## config.mk

```make
export PLATFORM = asap7
export DESIGN_NAME = ones_comp_serial_ctrl
export DESIGN_NICKNAME = d
export VERILOG_FILES = /design/src/rtl/ones_comp_serial_ctrl.sv
export SDC_FILE = /design/constraint.sdc
export NUM_CORES = 1
export LEC_CHECK = 0
export ABC_AREA = 1
export BUFFER_PORTS_ARGS = -buffer_cell BUFx3_ASAP7_75t_R
export CAP_MARGIN = 5
export CORE_ASPECT_RATIO = 1.2
export CORE_MARGIN = 1
export CORE_UTILIZATION = 25
export CORNER = BC
export CTS_BUF_LIST = BUFx8_ASAP7_75t_R
export DETAILED_ROUTE_END_ITERATION = 12
export PLACE_DENSITY = 0.46
export SETUP_SLACK_MARGIN = 20.0
export SYNTH_ARGS = -nofsm -noshare
export SYNTH_HDL_FRONTEND = slang
export SYNTH_SLANG_ARGS = --single-unit
```

## constraint.sdc

```tcl
# times in ps, capacitances in fF
create_clock -name clk -period 190 [get_ports clk]
set_clock_uncertainty 5 [all_clocks]
set_input_delay 28.5 -clock clk [delete_from_list [all_inputs] [get_ports clk]]
set_output_delay 28.5 -clock clk [all_outputs]
set_load 0.5 [all_outputs]
```

## src/rtl/ones_comp_serial_ctrl.sv

```systemverilog
// Bit-serial ones' complement add/subtract on one full-adder slice, with the
// end-around carry applied as a second serial pass. Optional macro: NEG_ZERO_NORM_EN.
module ones_comp_serial_ctrl #(
   parameter int WIDTH = 4
) (
   input  logic             clk,
   input  logic             reset,
   input  logic             start,
   input  logic             op,
   input  logic [WIDTH-1:0] a,
   input  logic [WIDTH-1:0] b,
   output logic             busy,
   output logic             done,
   output logic             wrapped,
   output logic [WIDTH-1:0] result
);

   localparam int CW = $clog2(WIDTH);

   typedef enum logic [1:0] {IDLE, ADD, WRAP, DONE} state_t;

   state_t           state_q;
   logic [WIDTH-1:0] op_a_q;
   logic [WIDTH-1:0] op_b_q;
   logic [WIDTH-1:0] sum_q;
   logic [WIDTH-1:0] result_q;
   logic             carry_q;
   logic             wrapped_q;
   logic [CW-1:0]    cnt_q;

   logic             fa_a;
   logic             fa_b;
   logic             fa_s;
   logic             fa_co;
   logic             last_bit;
   logic [WIDTH-1:0] sum_d;
   logic [WIDTH-1:0] result_d;

   // The single full adder is shared: operand bits in ADD, partial sum plus carry in WRAP.
   always_comb begin
      fa_a     = (state_q == WRAP) ? sum_q[0] : op_a_q[0];
      fa_b     = (state_q == WRAP) ? 1'b0     : op_b_q[0];
      fa_s     = fa_a ^ fa_b ^ carry_q;
      fa_co    = (fa_a & fa_b) | (fa_a & carry_q) | (fa_b & carry_q);
      sum_d    = {fa_s, sum_q[WIDTH-1:1]};
      last_bit = (cnt_q == CW'(WIDTH - 1));
      result_d = sum_d;
`ifdef NEG_ZERO_NORM_EN
      if (&sum_d) result_d = '0;
`endif
   end

   always_ff @(posedge clk) begin
      if (reset) begin
         state_q   <= IDLE;
         op_a_q    <= '0;
         op_b_q    <= '0;
         sum_q     <= '0;
         result_q  <= '0;
         carry_q   <= 1'b0;
         wrapped_q <= 1'b0;
         cnt_q     <= '0;
      end else begin
         case (state_q)
            IDLE: begin
               if (start) begin
                  op_a_q    <= a;
                  op_b_q    <= op ? ~b : b;
                  sum_q     <= '0;
                  carry_q   <= 1'b0;
                  cnt_q     <= '0;
                  wrapped_q <= 1'b0;
                  state_q   <= ADD;
               end
            end
            ADD: begin
               sum_q   <= sum_d;
               op_a_q  <= op_a_q >> 1;
               op_b_q  <= op_b_q >> 1;
               carry_q <= fa_co;
               cnt_q   <= cnt_q + 1'b1;
               if (last_bit) begin
                  if (fa_co) begin
                     carry_q   <= 1'b1;
                     cnt_q     <= '0;
                     wrapped_q <= 1'b1;
                     state_q   <= WRAP;
                  end else begin
                     result_q <= result_d;
                     state_q  <= DONE;
                  end
               end
            end
            WRAP: begin
               // Carry out of this pass is impossible for valid operands and is dropped.
               sum_q   <= sum_d;
               carry_q <= fa_co;
               cnt_q   <= cnt_q + 1'b1;
               if (last_bit) begin
                  result_q <= result_d;
                  state_q  <= DONE;
               end
            end
            DONE: begin
               state_q <= IDLE;
            end
            default: begin
               state_q <= IDLE;
            end
         endcase
      end
   end

   assign busy    = (state_q != IDLE);
   assign done    = (state_q == DONE);
   assign wrapped = wrapped_q;
   assign result  = result_q;

endmodule

```

## Word level (Yosys, flattened, before mapping)

Index checks and enable logic that the tools add are counted.

| word-level totals | value |
|---|---|
| register bits | 22 |
| bits in latches | 0 |
| RAM bits | 0 |
| memory bits (read-only) | 0 |
| bits of input ports | 12 |
| output and inout port bits | 7 |
| word-level logic and storage cells | 68 |
| memories kept | 0 |

| cells by class | value |
|---|---|
| add/subtract/negate cells | 1 |
| $mul | 0 |
| divide/modulo/power cells | 0 |
| $lt $le $gt $ge | 0 |
| equality and inequality tests | 9 |
| shift operators | 0 |
| multiplexer cells | 29 |
| bitwise operators | 8 |
| reduce and logical (&&, ||, !) cells | 13 |

Operators with widths:

| kind | number |
|---|---|
| one-hot mux 4 bit (2 select lines) | 4 |
| 2-to-1 mux 4 bit | 7 |
| 2-to-1 mux 2 bit | 6 |
| != test 2 bit (second input constant) | 5 |
| 2-to-1 mux 1 bit | 8 |
| one-hot mux 2 bit (4 select lines) | 1 |
| AND reduction 4 bit | 2 |
| nonzero test 2 bit | 4 |
| == test 2 bit (second input constant) | 3 |
| one-hot mux 2 bit (3 select lines) | 1 |
| AND reduction 2 bit | 3 |
| NOT 4 bit | 1 |
| bitwise AND 1 bit | 3 |
| one-hot mux 1 bit (3 select lines) | 1 |
| AND reduction 3 bit | 1 |
| nonzero test 3 bit | 1 |
| adder 2 x 1 -> 2 bit (second input constant) | 1 |
| == test 2 x 1 -> 1 bit (second input constant) | 1 |
| zero test 2 bit | 1 |
| OR 1 bit | 2 |
| one-hot mux 1 bit (2 select lines) | 1 |
| OR reduction 2 bit | 1 |
| XOR 1 bit | 2 |

## Logic depth before layout (Yosys ltp)

Gate-level depths: netlist of the first run.

| logic depth | value |
|---|---|
| depth after elaboration | 8 |
| depth in mapped cells | 12 |
| gate-level depth less buffers | 11 |

## Worst setup path after synthesis of the first run

Ideal clock, no wire load.

| timing | value |
|---|---|
| kind | register to register |
| start point | reg state_q[0] |
| end point | reg result_q[3] (netlist: result[3]) |
| setup time | 11.6 ps |
| arrival time | 198.8 ps |
| data required time | 173.4 ps |
| setup slack | -25.4 ps |
| stages on the path, launching flop included | 12 |
| buffers on the path | 1 |
| clock period less this slack | 215.4 ps |
| path through | DFFHQNx1 > BUFx6f > INVx3 > NOR2x2 > INVx2 > NOR2x1 > AO21x1 > FAx1 > INVx1 > AND3x1 > OAI21x1 > AOI21x1 |

| between the ends | value |
|---|---|
| word-level cells in the longest chain between the ends | 7 |
| elaborated cells on any way between the ends | 20 |

RTL lines:

| element | RTL line | text |
|---|---|---|
| from (decl) | 22 | `state_t state_q;` |
| from (signal assigned) | 55 | `state_q <= IDLE;` |
| from (signal assigned) | 73 | `state_q <= ADD;` |
| from (signal assigned) | 87 | `state_q <= WRAP;` |
| == test 2 bit | 41, 42, 64 |  |
| 2-to-1 mux 1 bit (on tied branches) | 41, 42 |  |
| bitwise AND 1 bit / XOR 1 bit (equally long branches) | 44, 43 |  |
| OR 1 bit / XOR 1 bit (equally long branches) | 44, 43 |  |
| OR 1 bit / 2-to-1 mux 4 bit (equally long branches) | 44, 83 |  |
| != test 2 bit (no source line) / 2-to-1 mux 4 bit (equally long branches) | -- |  |
| AND reduction 4 bit (no source line) / one-hot mux 4 bit (2 select lines) (equally long branches) | -- |  |
| to (signal assigned) | 89 | `result_q <= result_d;` |
| to (signal assigned) | 100 | `result_q <= result_d;` |
| to (decl) | 26 | `logic [WIDTH-1:0] result_q;` |

Parallel ways exist; a longest one is shown, timed or not. The select of a mux whose other input is x is not followed.
A chain may end at the register's enable or synchronous reset.

## Worst setup path in the final report of the first run

| timing | value |
|---|---|
| start point | reg state_q[0] |
| end point | reg state_q[0] |

| between the ends | value |
|---|---|
| word-level cells in the longest chain between the ends | 8 |
| elaborated cells on any way between the ends | 18 |

RTL lines:

| element | RTL line | text |
|---|---|---|
| == test 2 bit | 41, 42, 64 |  |
| 2-to-1 mux 1 bit (on tied branches) | 41, 42 |  |
| bitwise AND 1 bit | 44 | `fa_co = (fa_a & fa_b) \| (fa_a & carry_q) \| (fa_b & carry_q);` |
| OR 1 bit (2 in series) | 44 |  |
| 2-to-1 mux 1 bit | 83 | `if (fa_co) begin` |
| 2-to-1 mux 2 bit | 82 | `if (last_bit) begin` |
| one-hot mux 2 bit (4 select lines) | 64 | `case (state_q)` |

Parallel ways exist; a longest one is shown, timed or not. The select of a mux whose other input is x is not followed.

==> impl_metrics.yaml, run 1 <==
status:
  outcome: "finished with violations"
  violations: "setup timing"
clocking:
  cts_tree: "built"
  cts-htree-levels: 1
  root_buffer: "BUFx8"
  clock_latency_ps: 34
  numCtsBuffers: 3
  path_clk_slew_ps: 12
  cts_sinks: 22
  clockBufferDepth: 2
power_and_ir_drop:
  p_leak_nw: 15.02
  p_sw_share_pct: 26.82
  p_per_area_nw_per_um2: 19170
  p_sw_mw: 0.1200
  combPwrFrac_pct: 22.6
  vdd_ir_drop_max_mv: 4.673
  intPower_mw: 0.3274
  p_seq_share_pct: 43.1
  pwr-share-clk_pct: 34.2
synth:
  avgSynthCellArea_um2: 0.1247
  synth_area_leader_cell: "DFFHQNx1"
  syn_area_um2: 18.08
  syn-num-nets: 158
  synth_top_area_share_pct: 35.48
  synth_flop_cell: "DFFHQNx1"
  yosysWarnings: 1
  yosys-top-cells-area: "DFFHQNx1 35%, AOI21x1 11%, NAND2x1 9.2%"
  async_flop_share_pct: 0
  ys_types: 25
  synth_seq_cells: 22
  netlist_instances: 145
  ys_seq_area_share_pct: 35.48
global_route:
  grt_pass1_vias: 1162
  grt_max_degree: 14
  grt_first_pass_wirelength_um: 517
  grt_usage_pct: 3.625
  grt_overflow: 0
setup_path:
  path_buf_inv: 4
  critPathTopFamily: "flip-flops"
  critPathRequiredTime_ps: 211
  start_kind: "flip-flop"
  crit_type: "reg -> reg"
  end_kind: "flip-flop"
  critPathMaxFanout: 3
  critPathMaxStageDelay_ps: 50
  crit_arrival_ps: 220
  crit_chain: "INVx6 > NOR2x2 > INVx3 > NOR2x1 > AO21x1 > FAx1 > INVx1 > OA21x2 > INVx2 > NAND2x1 > AOI21x1"
  crit_slowest_cell: "DFFHQNx2"
floorplanning:
  die_w_um: 9.762
  core-area_um2: 70.89
  die_area_um2: 110.4
  rows: 34
  start_util_pct: 25.50
  die_height_um: 11.31
  io_pins: 19
hold_path:
  hold_path_class: "in -> reg"
timing:
  setup_tns_ps: -43.15
  worstMarginPinSlew_ps: 54.01
  grt_setup_unrepaired: "yes"
  slew_viol_final: 0
  period_share_pct: 104.6
  hold_viol: 0
  slew_headroom_pct: 83.12
  fmax_mhz: 5030
  min_period_ps: 198.8
  setup_viol_count_final: 6
  fin_ws_ps: -8.796
detailed_routing:
  via_count: 1165
  wl_m2_um: 119
  drt_wl_total_um: 303
  post_drt_wl_per_cell_um: 1.252
  postRouteAntennaNets: 0
  wl_m4_um: 23
  drc_errors: 0
  viasPerCell: 4.814
  first_pass_iters: 2
  wl_m3_um: 155
  dr.first_iter.drc_count: 3
layout:
  final_cell_mix: "29 x BUFx3, 25 x INVx1, 21 x DFFHQNx1"
  nets: 188
  fin_util_pct: 32.93
  drive_gt1_share_pct: 37.93
  num_antenna_cells: 0
  fillers: 341
  final_common_cell: "BUFx3"
  fin_area_um2: 23.34
  area_delta_synth_final_pct: 29.11
placement:
  io_buffers: 18
  placed_area_um2: 21.96
  place.gp.congestion: 0.5135
  dpl.hpwl_um: 239.1
job:
  max-cap-violations: 0
## what timing repair did
item	4_1_cts	5_1_grt
setup buffers	0	2
setup endpoints to repair	12	9
hold buffers	1	0
resized for setup	4	3
pin swaps	5	1
hold endpoints to repair	1	0
## tightest hold or removal path, cell delays in order
cell and delay, ps:
BUFx3 10, NAND2x1 8, AOI21x1 7
## kinds of logic (layout without fill, tap and decap cells)
group,count (synthesis),count (layout),synth area share [%]
AO/OA/AOI/OAI,39,39,25.48
XOR/XNOR,5,5,4.435
adder cells (fa/ha/maj),1,1,1.129
buffers and inverters,35,64,10.89
flip-flops,22,22,35.48
AND/OR/NAND/NOR,43,43,22.58
## synthesized netlist by cell type (2+ instances only)
cell type  instances
OR2x2              2
XOR2x2             5
AOI22x1            7
NOR2x1            10
NAND3x1            2
AO21x2             2
BUFx2              2
OAI21x1            5
DFFHQNx1          22
AOI21x1           17
OA21x2             6
NAND2x1           19
AND2x2             3
INVx1             26
NOR2x2             2
AND3x1             4
INVx2              2
BUFx6f             2
## per-stage QoR
step	power, mW	setup WS, ps	cells	hold WS [ps]
2_1_floorplan	0.2740	-15.95	145	24.35
3_3_place_gp	0.2931	-10.01	235	31.06
3_5_place_dp	0.2936	-12.04	235	31.15
4_1_cts	0.4453	-8.313	240	3.309
5_1_grt	0.4608	-15.93	242	2.806
6_report	0.4474	-8.796	242	3.338
## area by class of cell
type	count	area, um^2	share of cell area (%)
sequential	22	6.430	27.55
multi-input combinational	88	10.07	43.16
inverter	29	1.400	5.996
timing repair buffer	31	2.756	11.81
clock buffer	4	0.6998	2.998
tap	68	1.983	8.495
## layer usage
layer,vias to the layer above,track usage [%],part of all wire (%)
M1,508,-,-
M2,608,7.285,39
M3,40,7.810,51
M4,9,1.775,7.6
M5,0,0.6661,1.7
M6,0,0,0
M7,-,0,0
## power groups by stage
stage | registers (mW) | clock network, mW | logic, mW
2_1_floorplan | 0.196 | 0 | 0.0776
3_3_place_gp | 0.198 | 0 | 0.0952
3_5_place_dp | 0.198 | 0 | 0.0956
4_1_cts | 0.193 | 0.155 | 0.0970
5_1_grt | 0.193 | 0.162 | 0.106
6_report | 0.193 | 0.153 | 0.101
## path summary, 6_finish.rpt
kind                                               from                       to  slack (ps)  cells after the start
worst max-delay path            state_q[0]$_SDFFE_PP0P_  state_q[0]$_SDFFE_PP0P_          -9                     11
worst min register to register     wrapped$_SDFFE_PP0P_     wrapped$_SDFFE_PP0P_          31                      1
worst min-delay path                               a[2]   op_a_q[2]$_SDFFE_PP0P_           3                      3
worst max register to register  state_q[0]$_SDFFE_PP0P_  state_q[0]$_SDFFE_PP0P_          -9                     11
## registers in the layout, summed over array words and instances, names as in the netlist
name / flops
wrapped: 1
op_b_q: 4
op_a_q: 4
sum_q: 4
result: 4
cnt_q: 2
state_q: 2
carry_q: 1
(Power assumes the default switching activity.)
==> inputs of run 2 (changes only) <==
--- a/config.mk
+++ b/config.mk
@@ -5,7 +5,6 @@
 export SDC_FILE = /design/constraint.sdc
 export NUM_CORES = 1
 export LEC_CHECK = 0
-export ABC_AREA = 1
 export BUFFER_PORTS_ARGS = -buffer_cell BUFx3_ASAP7_75t_R
 export CAP_MARGIN = 5
 export CORE_ASPECT_RATIO = 1.2
@@ -15,7 +14,6 @@
 export CTS_BUF_LIST = BUFx8_ASAP7_75t_R
 export DETAILED_ROUTE_END_ITERATION = 12
 export PLACE_DENSITY = 0.46
-export SETUP_SLACK_MARGIN = 20.0
 export SYNTH_ARGS = -nofsm -noshare
 export SYNTH_HDL_FRONTEND = slang
 export SYNTH_SLANG_ARGS = --single-unit
==> run 2 against run 1 <==
  * The flow still finishes with violations (setup timing)
  * Critical path depth down 4
  * Routed wire length grew 9.9%
  * Synthesized cell count fell by 14%
  * Core utilization is essentially flat
  * Global-route usage increased by 0.53 points
  * Largest power group unchanged
==> impl_metrics.yaml, run 2 <==
status:
  violations: "setup timing"
  outcome: "finished with violations"
layout:
  num_antenna_cells: 0
  final_common_cell: "BUFx3"
  nets: 168
  area_delta_synth_final_pct: 26.51
  fillers: 316
  drive_gt1_share_pct: 42.86
  final_cell_mix: "31 x BUFx3, 20 x DFFHQNx1, 14 x AO21x1"
setup_path:
  crit_path_end: "sum_q[3]$_SDFFE_PP0P_"
  reg2reg_depth: 7
  critPathMaxStageDelay_ps: 47
  crit_arrival_ps: 212
  start_kind: "flip-flop"
  r2r-start: "state_q[1]$_SDFFE_PP0P_"
  rrSetupSlack_ps: -5
  crit_slowest_cell: "DFFHQNx2"
  timing.rr.end: "sum_q[3]$_SDFFE_PP0P_"
  crit_path_start: "state_q[1]$_SDFFE_PP0P_"
  crit_type: "reg -> reg"
  end_kind: "flip-flop"
  critPathRequiredTime_ps: 207
  critPathMaxFanout: 5
  crit_chain: "INVx4 > AND3x1 > AOI21x1 > FAx1 > BUFx3 > OA211x2 > AOI211x1"
synth:
  yosysMostFrequentCell: "DFFHQNx1"
  synth_area_leader_cell: "DFFHQNx1"
  async_flop_share_pct: 0
  syn_area_um2: 17.66
  syn-num-nets: 138
  yosys-top-cells-area: "DFFHQNx1 36%, AO21x1 6.9%, AOI211x1 5.9%"
  ys_types: 32
  ys_seq_area_share_pct: 36.33
  synth_seq_cells: 22
  synth_flop_cell: "DFFHQNx1"
  netlist_instances: 125
  yosysWarnings: 1
  avgSynthCellArea_um2: 0.1412
  synth_common_cells: "22 x DFFHQNx1, 14 x AO21x1, 9 x INVx1, 9 x OA211x2"
  synth_top_area_share_pct: 36.33
clocking:
  root_buffer: "BUFx8"
  clockBufferDepth: 2
  cts_sinks: 22
  clock_latency_ps: 35
  numCtsBuffers: 3
  cts_tree: "built"
  path_clk_slew_ps: 13
  cts-htree-levels: 1
  hold_buffers: 0
detailed_routing:
  post_drt_wl_per_cell_um: 1.514
  drt_wl_total_um: 333
  postRouteAntennaNets: 0
  wl_m3_um: 163
  via_count: 1196
  wl_m4_um: 24
  dr.first_iter.drc_count: 33
  viasPerCell: 5.436
  first_pass_iters: 4
  wl_m2_um: 143
  drc_errors: 0
  highest_layer: "M5"
placement:
  post-place-ws_ps: -6.512
  io_buffers: 18
  dpl.hpwl_um: 252.7
  place.gp.congestion: 0.4905
timing:
  fin_ws_ps: -4.591
  setup_viol_count_final: 2
  worstMarginPinSlew_ps: 54.05
  fmax_mhz: 5139
  period_share_pct: 102.4
  slew_headroom_pct: 83.11
  hold_viol: 0
  grt_setup_unrepaired: "yes"
  slew_viol_final: 0
  min_period_ps: 194.6
power_and_ir_drop:
  finalPower_mw: 0.3972
  p_per_area_nw_per_um2: 17780
  p_leak_nw: 13.89
  vdd_ir_drop_max_mv: 4.430
floorplanning:
  die_w_um: 9.671
  rows: 33
  die_area_um2: 108.4
  die_height_um: 11.21
  start_util_pct: 26.03
  io_pins: 19
  core-area_um2: 67.84
global_route:
  grt_overflow: 0
  grt_first_pass_wirelength_um: 567
  grt_pass1_vias: 1210
  grt_max_degree: 16
  grt_usage_pct: 4.155
job:
  max-cap-violations: 0
hold_path:
  hold_path_class: "in -> reg"
[run 2: cell types whose count changed after synthesis, sizes merged, moves of 3 or more]
cell and change:
INV -17, NAND2 -13, AO21 +11, AOI21 -11, OA211 +9, AOI211 +6
AOI22 -6, NOR2 -6, AND3 +4, OAI22 +4, AOI221 +3
[run 2: through the flow]
stage | instance area (um^2) | instances | TNS, ps | hold slack [ps] | util (%)
3_5_place_dp | 21.37 | 212 | -9.640 | 35.02 | 31.51
3_3_place_gp | 21.37 | 212 | -4.357 | 35.42 | 31.51
5_1_grt | 22.34 | 220 | -37.07 | 0.5491 | 32.93
6_report | 22.34 | 220 | -4.688 | 1.029 | 32.93
4_1_cts | 22.34 | 220 | -3.982 | 0.6015 | 32.93
2_1_floorplan | 17.82 | 125 | -34.81 | 25.82 | -
[run 2: repair_timing]
item,CTS,global route
gates resized for setup,1,0
hold endpoints to repair,0,0
endpoints found under the setup margin,6,7
setup buffers,4,0
pin swaps,2,3
[run 2: final cells by class]
| cell class | instances | area [um^2] | area share, % |
|---|---|---|---|
| clock buffers | 3 | 0.5249 | 2.350 |
| clock inverters | 1 | 0.07290 | 0.3264 |
| inverters | 12 | 0.6415 | 2.872 |
| multi-input cells | 85 | 10.02 | 44.84 |
| flip-flops and latches | 22 | 6.444 | 28.85 |
| well taps | 66 | 1.925 | 8.616 |
| repair buffers | 31 | 2.712 | 12.14 |
[run 2: kinds of logic after synthesis]
family	after synthesis	share of synthesized area (%)
simple gates	28	14.86
fa+ha+maj	1	1.156
compound gates	51	35.51
buf+inv	18	7.597
flops	22	36.33
xor+xnor	5	4.542
[run 2: power breakdown]
group | switching, mW | internal, mW | total [mW] | leakage (nW)
Sequential | 0.00771 | 0.184 | 0.192 | 3.68
Combinational | 0.0327 | 0.0360 | 0.0687 | 9.71
Clock | 0.0621 | 0.0746 | 0.137 | 0.506
Total | 0.102 | 0.295 | 0.397 | 13.9
[run 2: worst min path at each step]
stage,cells past startpoint,start,slack (ps),end
2_1_floorplan,2,a[3],26,op_a_q[3]$_SDFFE_PP0P_
3_3_place_gp,1,result[2]$_SDFFE_PP0P_,35,result[2]$_SDFFE_PP0P_
3_5_place_dp,1,result[2]$_SDFFE_PP0P_,35,result[2]$_SDFFE_PP0P_
4_1_cts,3,a[3],0.6,op_a_q[3]$_SDFFE_PP0P_
5_1_grt,3,a[3],0.5,op_a_q[3]$_SDFFE_PP0P_
6_report,3,a[3],1,op_a_q[3]$_SDFFE_PP0P_
[run 2: layer usage]
| metal | track usage [%] | vias up |
|---|---|---|
| M7 | 0 | - |
| M3 | 8.227 | 38 |
| M4 | 2.111 | 4 |
| M2 | 9.455 | 652 |
| M5 | 0.3552 | 0 |
| M1 | - | 502 |
| M6 | 0 | 0 |
[run 2: worst max-delay path, delay by kind of cell (launching register included)]
family / cells / cell delay, ps
buf+inv: 2 / 31
flops: 1 / 47
simple gates: 1 / 20
compound gates: 3 / 42
fa+ha+maj: 1 / 37
==> inputs of run 3 (changes only) <==
--- a/config.mk
+++ b/config.mk
@@ -13,7 +13,7 @@
 export CORNER = BC
 export CTS_BUF_LIST = BUFx8_ASAP7_75t_R
 export DETAILED_ROUTE_END_ITERATION = 12
-export PLACE_DENSITY = 0.46
+export PLACE_DENSITY = 0.44
 export SYNTH_ARGS = -nofsm -noshare
 export SYNTH_HDL_FRONTEND = slang
 export SYNTH_SLANG_ARGS = --single-unit
==> constraint.sdc (replaced) <==
# times in ps, capacitances in fF
create_clock -name clk -period 183 [get_ports clk]
set_clock_uncertainty 5 [all_clocks]
set_input_delay 27.45 -clock clk [delete_from_list [all_inputs] [get_ports clk]]
set_output_delay 27.45 -clock clk [all_outputs]
set_load 0.5 [all_outputs]
==> run 3 against run 2 <==
  * The run still ends with setup timing unresolved
  * Via count up 3.6%
  * Clock-buffer cell count unchanged
  * Flip-flop and latch count unchanged
  * Maximum frequency is 2.3% lower
  * First-iteration DRC count decreased by 82%
  * Largest power group unchanged
==> impl_metrics.yaml, run 3 (synthesized netlist as in run 2, its figures left out) <==
clocking:
  clock_latency_ps: 34
  path_clk_slew_ps: 12
  cts-htree-levels: 1
  cts_tree: "built"
  cts_sinks: 22
  clockBufferDepth: 2
  numCtsBuffers: 3
  root_buffer: "BUFx8"
layout:
  drive_gt1_share_pct: 41.45
  area_delta_synth_final_pct: 25.27
  fillers: 332
  final_cell_mix: "28 x BUFx3, 20 x DFFHQNx1, 14 x AO21x1"
  nets: 166
  final_cells: 218
  num_antenna_cells: 0
  final_common_cell: "BUFx3"
  fin_util_pct: 32.60
setup_path:
  crit_slowest_cell: "DFFHQNx2"
  end_kind: "flip-flop"
  start_kind: "flip-flop"
  crit_path_start: "state_q[1]$_SDFFE_PP0P_"
  critPathRequiredTime_ps: 200
  timing.rr.end: "sum_q[3]$_SDFFE_PP0P_"
  rrSetupSlack_ps: -16
  critPathMaxStageDelay_ps: 47
  reg2reg_depth: 7
  crit_arrival_ps: 216
  crit_path_end: "sum_q[3]$_SDFFE_PP0P_"
  critPathMaxFanout: 5
  crit_chain: "INVx4 > AND3x1 > AOI21x1 > FAx1 > BUFx3 > OA211x2 > AOI211x1"
  crit_type: "reg -> reg"
  r2r-start: "state_q[1]$_SDFFE_PP0P_"
global_route:
  grt_max_degree: 16
  grt_usage_pct: 4.198
  grt_first_pass_wirelength_um: 566
  grt_pass1_vias: 1223
  grt_overflow: 0
placement:
  io_buffers: 18
  place.gp.congestion: 0.4845
  placed_cells: 211
  dpl.hpwl_um: 261.8
power_and_ir_drop:
  p_per_area_nw_per_um2: 18320
  vdd_ir_drop_max_mv: 3.529
  p_leak_nw: 13.59
floorplanning:
  rows: 33
  io_pins: 19
  die_area_um2: 108.4
  die_height_um: 11.21
  start_util_pct: 26.03
  core-area_um2: 67.84
  die_w_um: 9.671
timing:
  fin_ws_ps: -16.07
  grt_setup_unrepaired: "yes"
  hold_slack_ps: 7.795
  worstMarginPinSlew_ps: 53.21
  hold_viol: 0
  fmax_mhz: 5023
  setup_viol_count_final: 6
  slew_viol_final: 0
  slew_headroom_pct: 83.37
  period_share_pct: 108.8
  min_period_ps: 199.1
detailed_routing:
  wl_m3_um: 171
  postRouteAntennaNets: 0
  via_count: 1239
  dr.first_iter.drc_count: 6
  wl_m4_um: 22
  first_pass_iters: 2
  drt_wl_total_um: 342
  post_drt_wl_per_cell_um: 1.569
  viasPerCell: 5.683
  wl_m2_um: 139
  drc_errors: 0
status:
  outcome: "finished with violations"
  violations: "setup timing"
job:
  max-cap-violations: 0
hold_path:
  min-delay-start: "a[2]"
  holdPathStages: 3
  hold_path_class: "in -> reg"
## run 3: changes by cell type in the layout (fill, tap and decap cells not counted), sizes merged
cell  before  now
BUF       34   32
## run 3: report_power, final
part | switching [mW] | total [mW] | internal, mW | leakage, nW
Sequential | 0.00792 | 0.199 | 0.191 | 3.68
Combinational | 0.0339 | 0.0700 | 0.0361 | 9.44
Clock | 0.0602 | 0.136 | 0.0759 | 0.473
Total | 0.102 | 0.405 | 0.303 | 13.6
## run 3: worst min-delay path by stage
| stage | slack (ps) | end |
|---|---|---|
| finish | 8 | op_a_q[2]$_SDFFE_PP0P_ |
| global route | 8 | op_a_q[2]$_SDFFE_PP0P_ |
| CTS | 0.004 | op_a_q[3]$_SDFFE_PP0P_ |
| detailed placement | 35 | result[1]$_SDFFE_PP0P_ |
| global placement | 35 | result[0]$_SDFFE_PP0P_ |
| floorplan | 25 | op_a_q[3]$_SDFFE_PP0P_ |
## run 3: repair_timing
item / CTS / global route
endpoints found under the setup margin: 7 / 7
pin swaps: 2 / 3
resized for setup: 1 / 0
hold endpoints to repair: 0 / 1
gates cloned: 0 / 0
setup buffers: 1 / 1
hold buffers: 0 / 1
## run 3: area by class of cell
class,count,area (um^2),share of cell area [%]
repair buffers,29,2.522,11.40
flip-flops and latches,22,6.444,29.14
well taps,66,1.925,8.701
clock inverters,1,0.04374,0.1978
inverters,12,0.6415,2.900
clock buffers,3,0.5249,2.373
multi-input cells,85,10.02,45.29
## run 3: layer usage
metal  part of all wire [%]  global-route usage (%)
M5                      2.3                   1.184
M4                      6.4                   1.720
M3                       50                   8.662
M2                       41                   8.789
M7                        0                       0
M6                        0                       0
## run 3: critical path, delay by kind of cell (launching register included)
kind	cells	cell delay, ps
AND/OR/NAND/NOR	1	21
buffers and inverters	2	31
AO/OA/AOI/OAI	3	42
flip-flops	1	47
adder cells (fa/ha/maj)	1	40
## run 3: through the flow
stage,setup TNS [ps],power [mW],instance area (um^2),worst slack (ps)
after detailed placement,-43.85,0.2720,21.29,-12.29
after CTS,-50.77,0.4044,21.96,-15.75
after global routing,-99.61,0.4164,22.12,-23.87
after floorplan,-76.81,0.2606,17.82,-15.87
after global placement,-30.35,0.2718,21.29,-10.21
final,-51.85,0.4052,22.12,-16.07
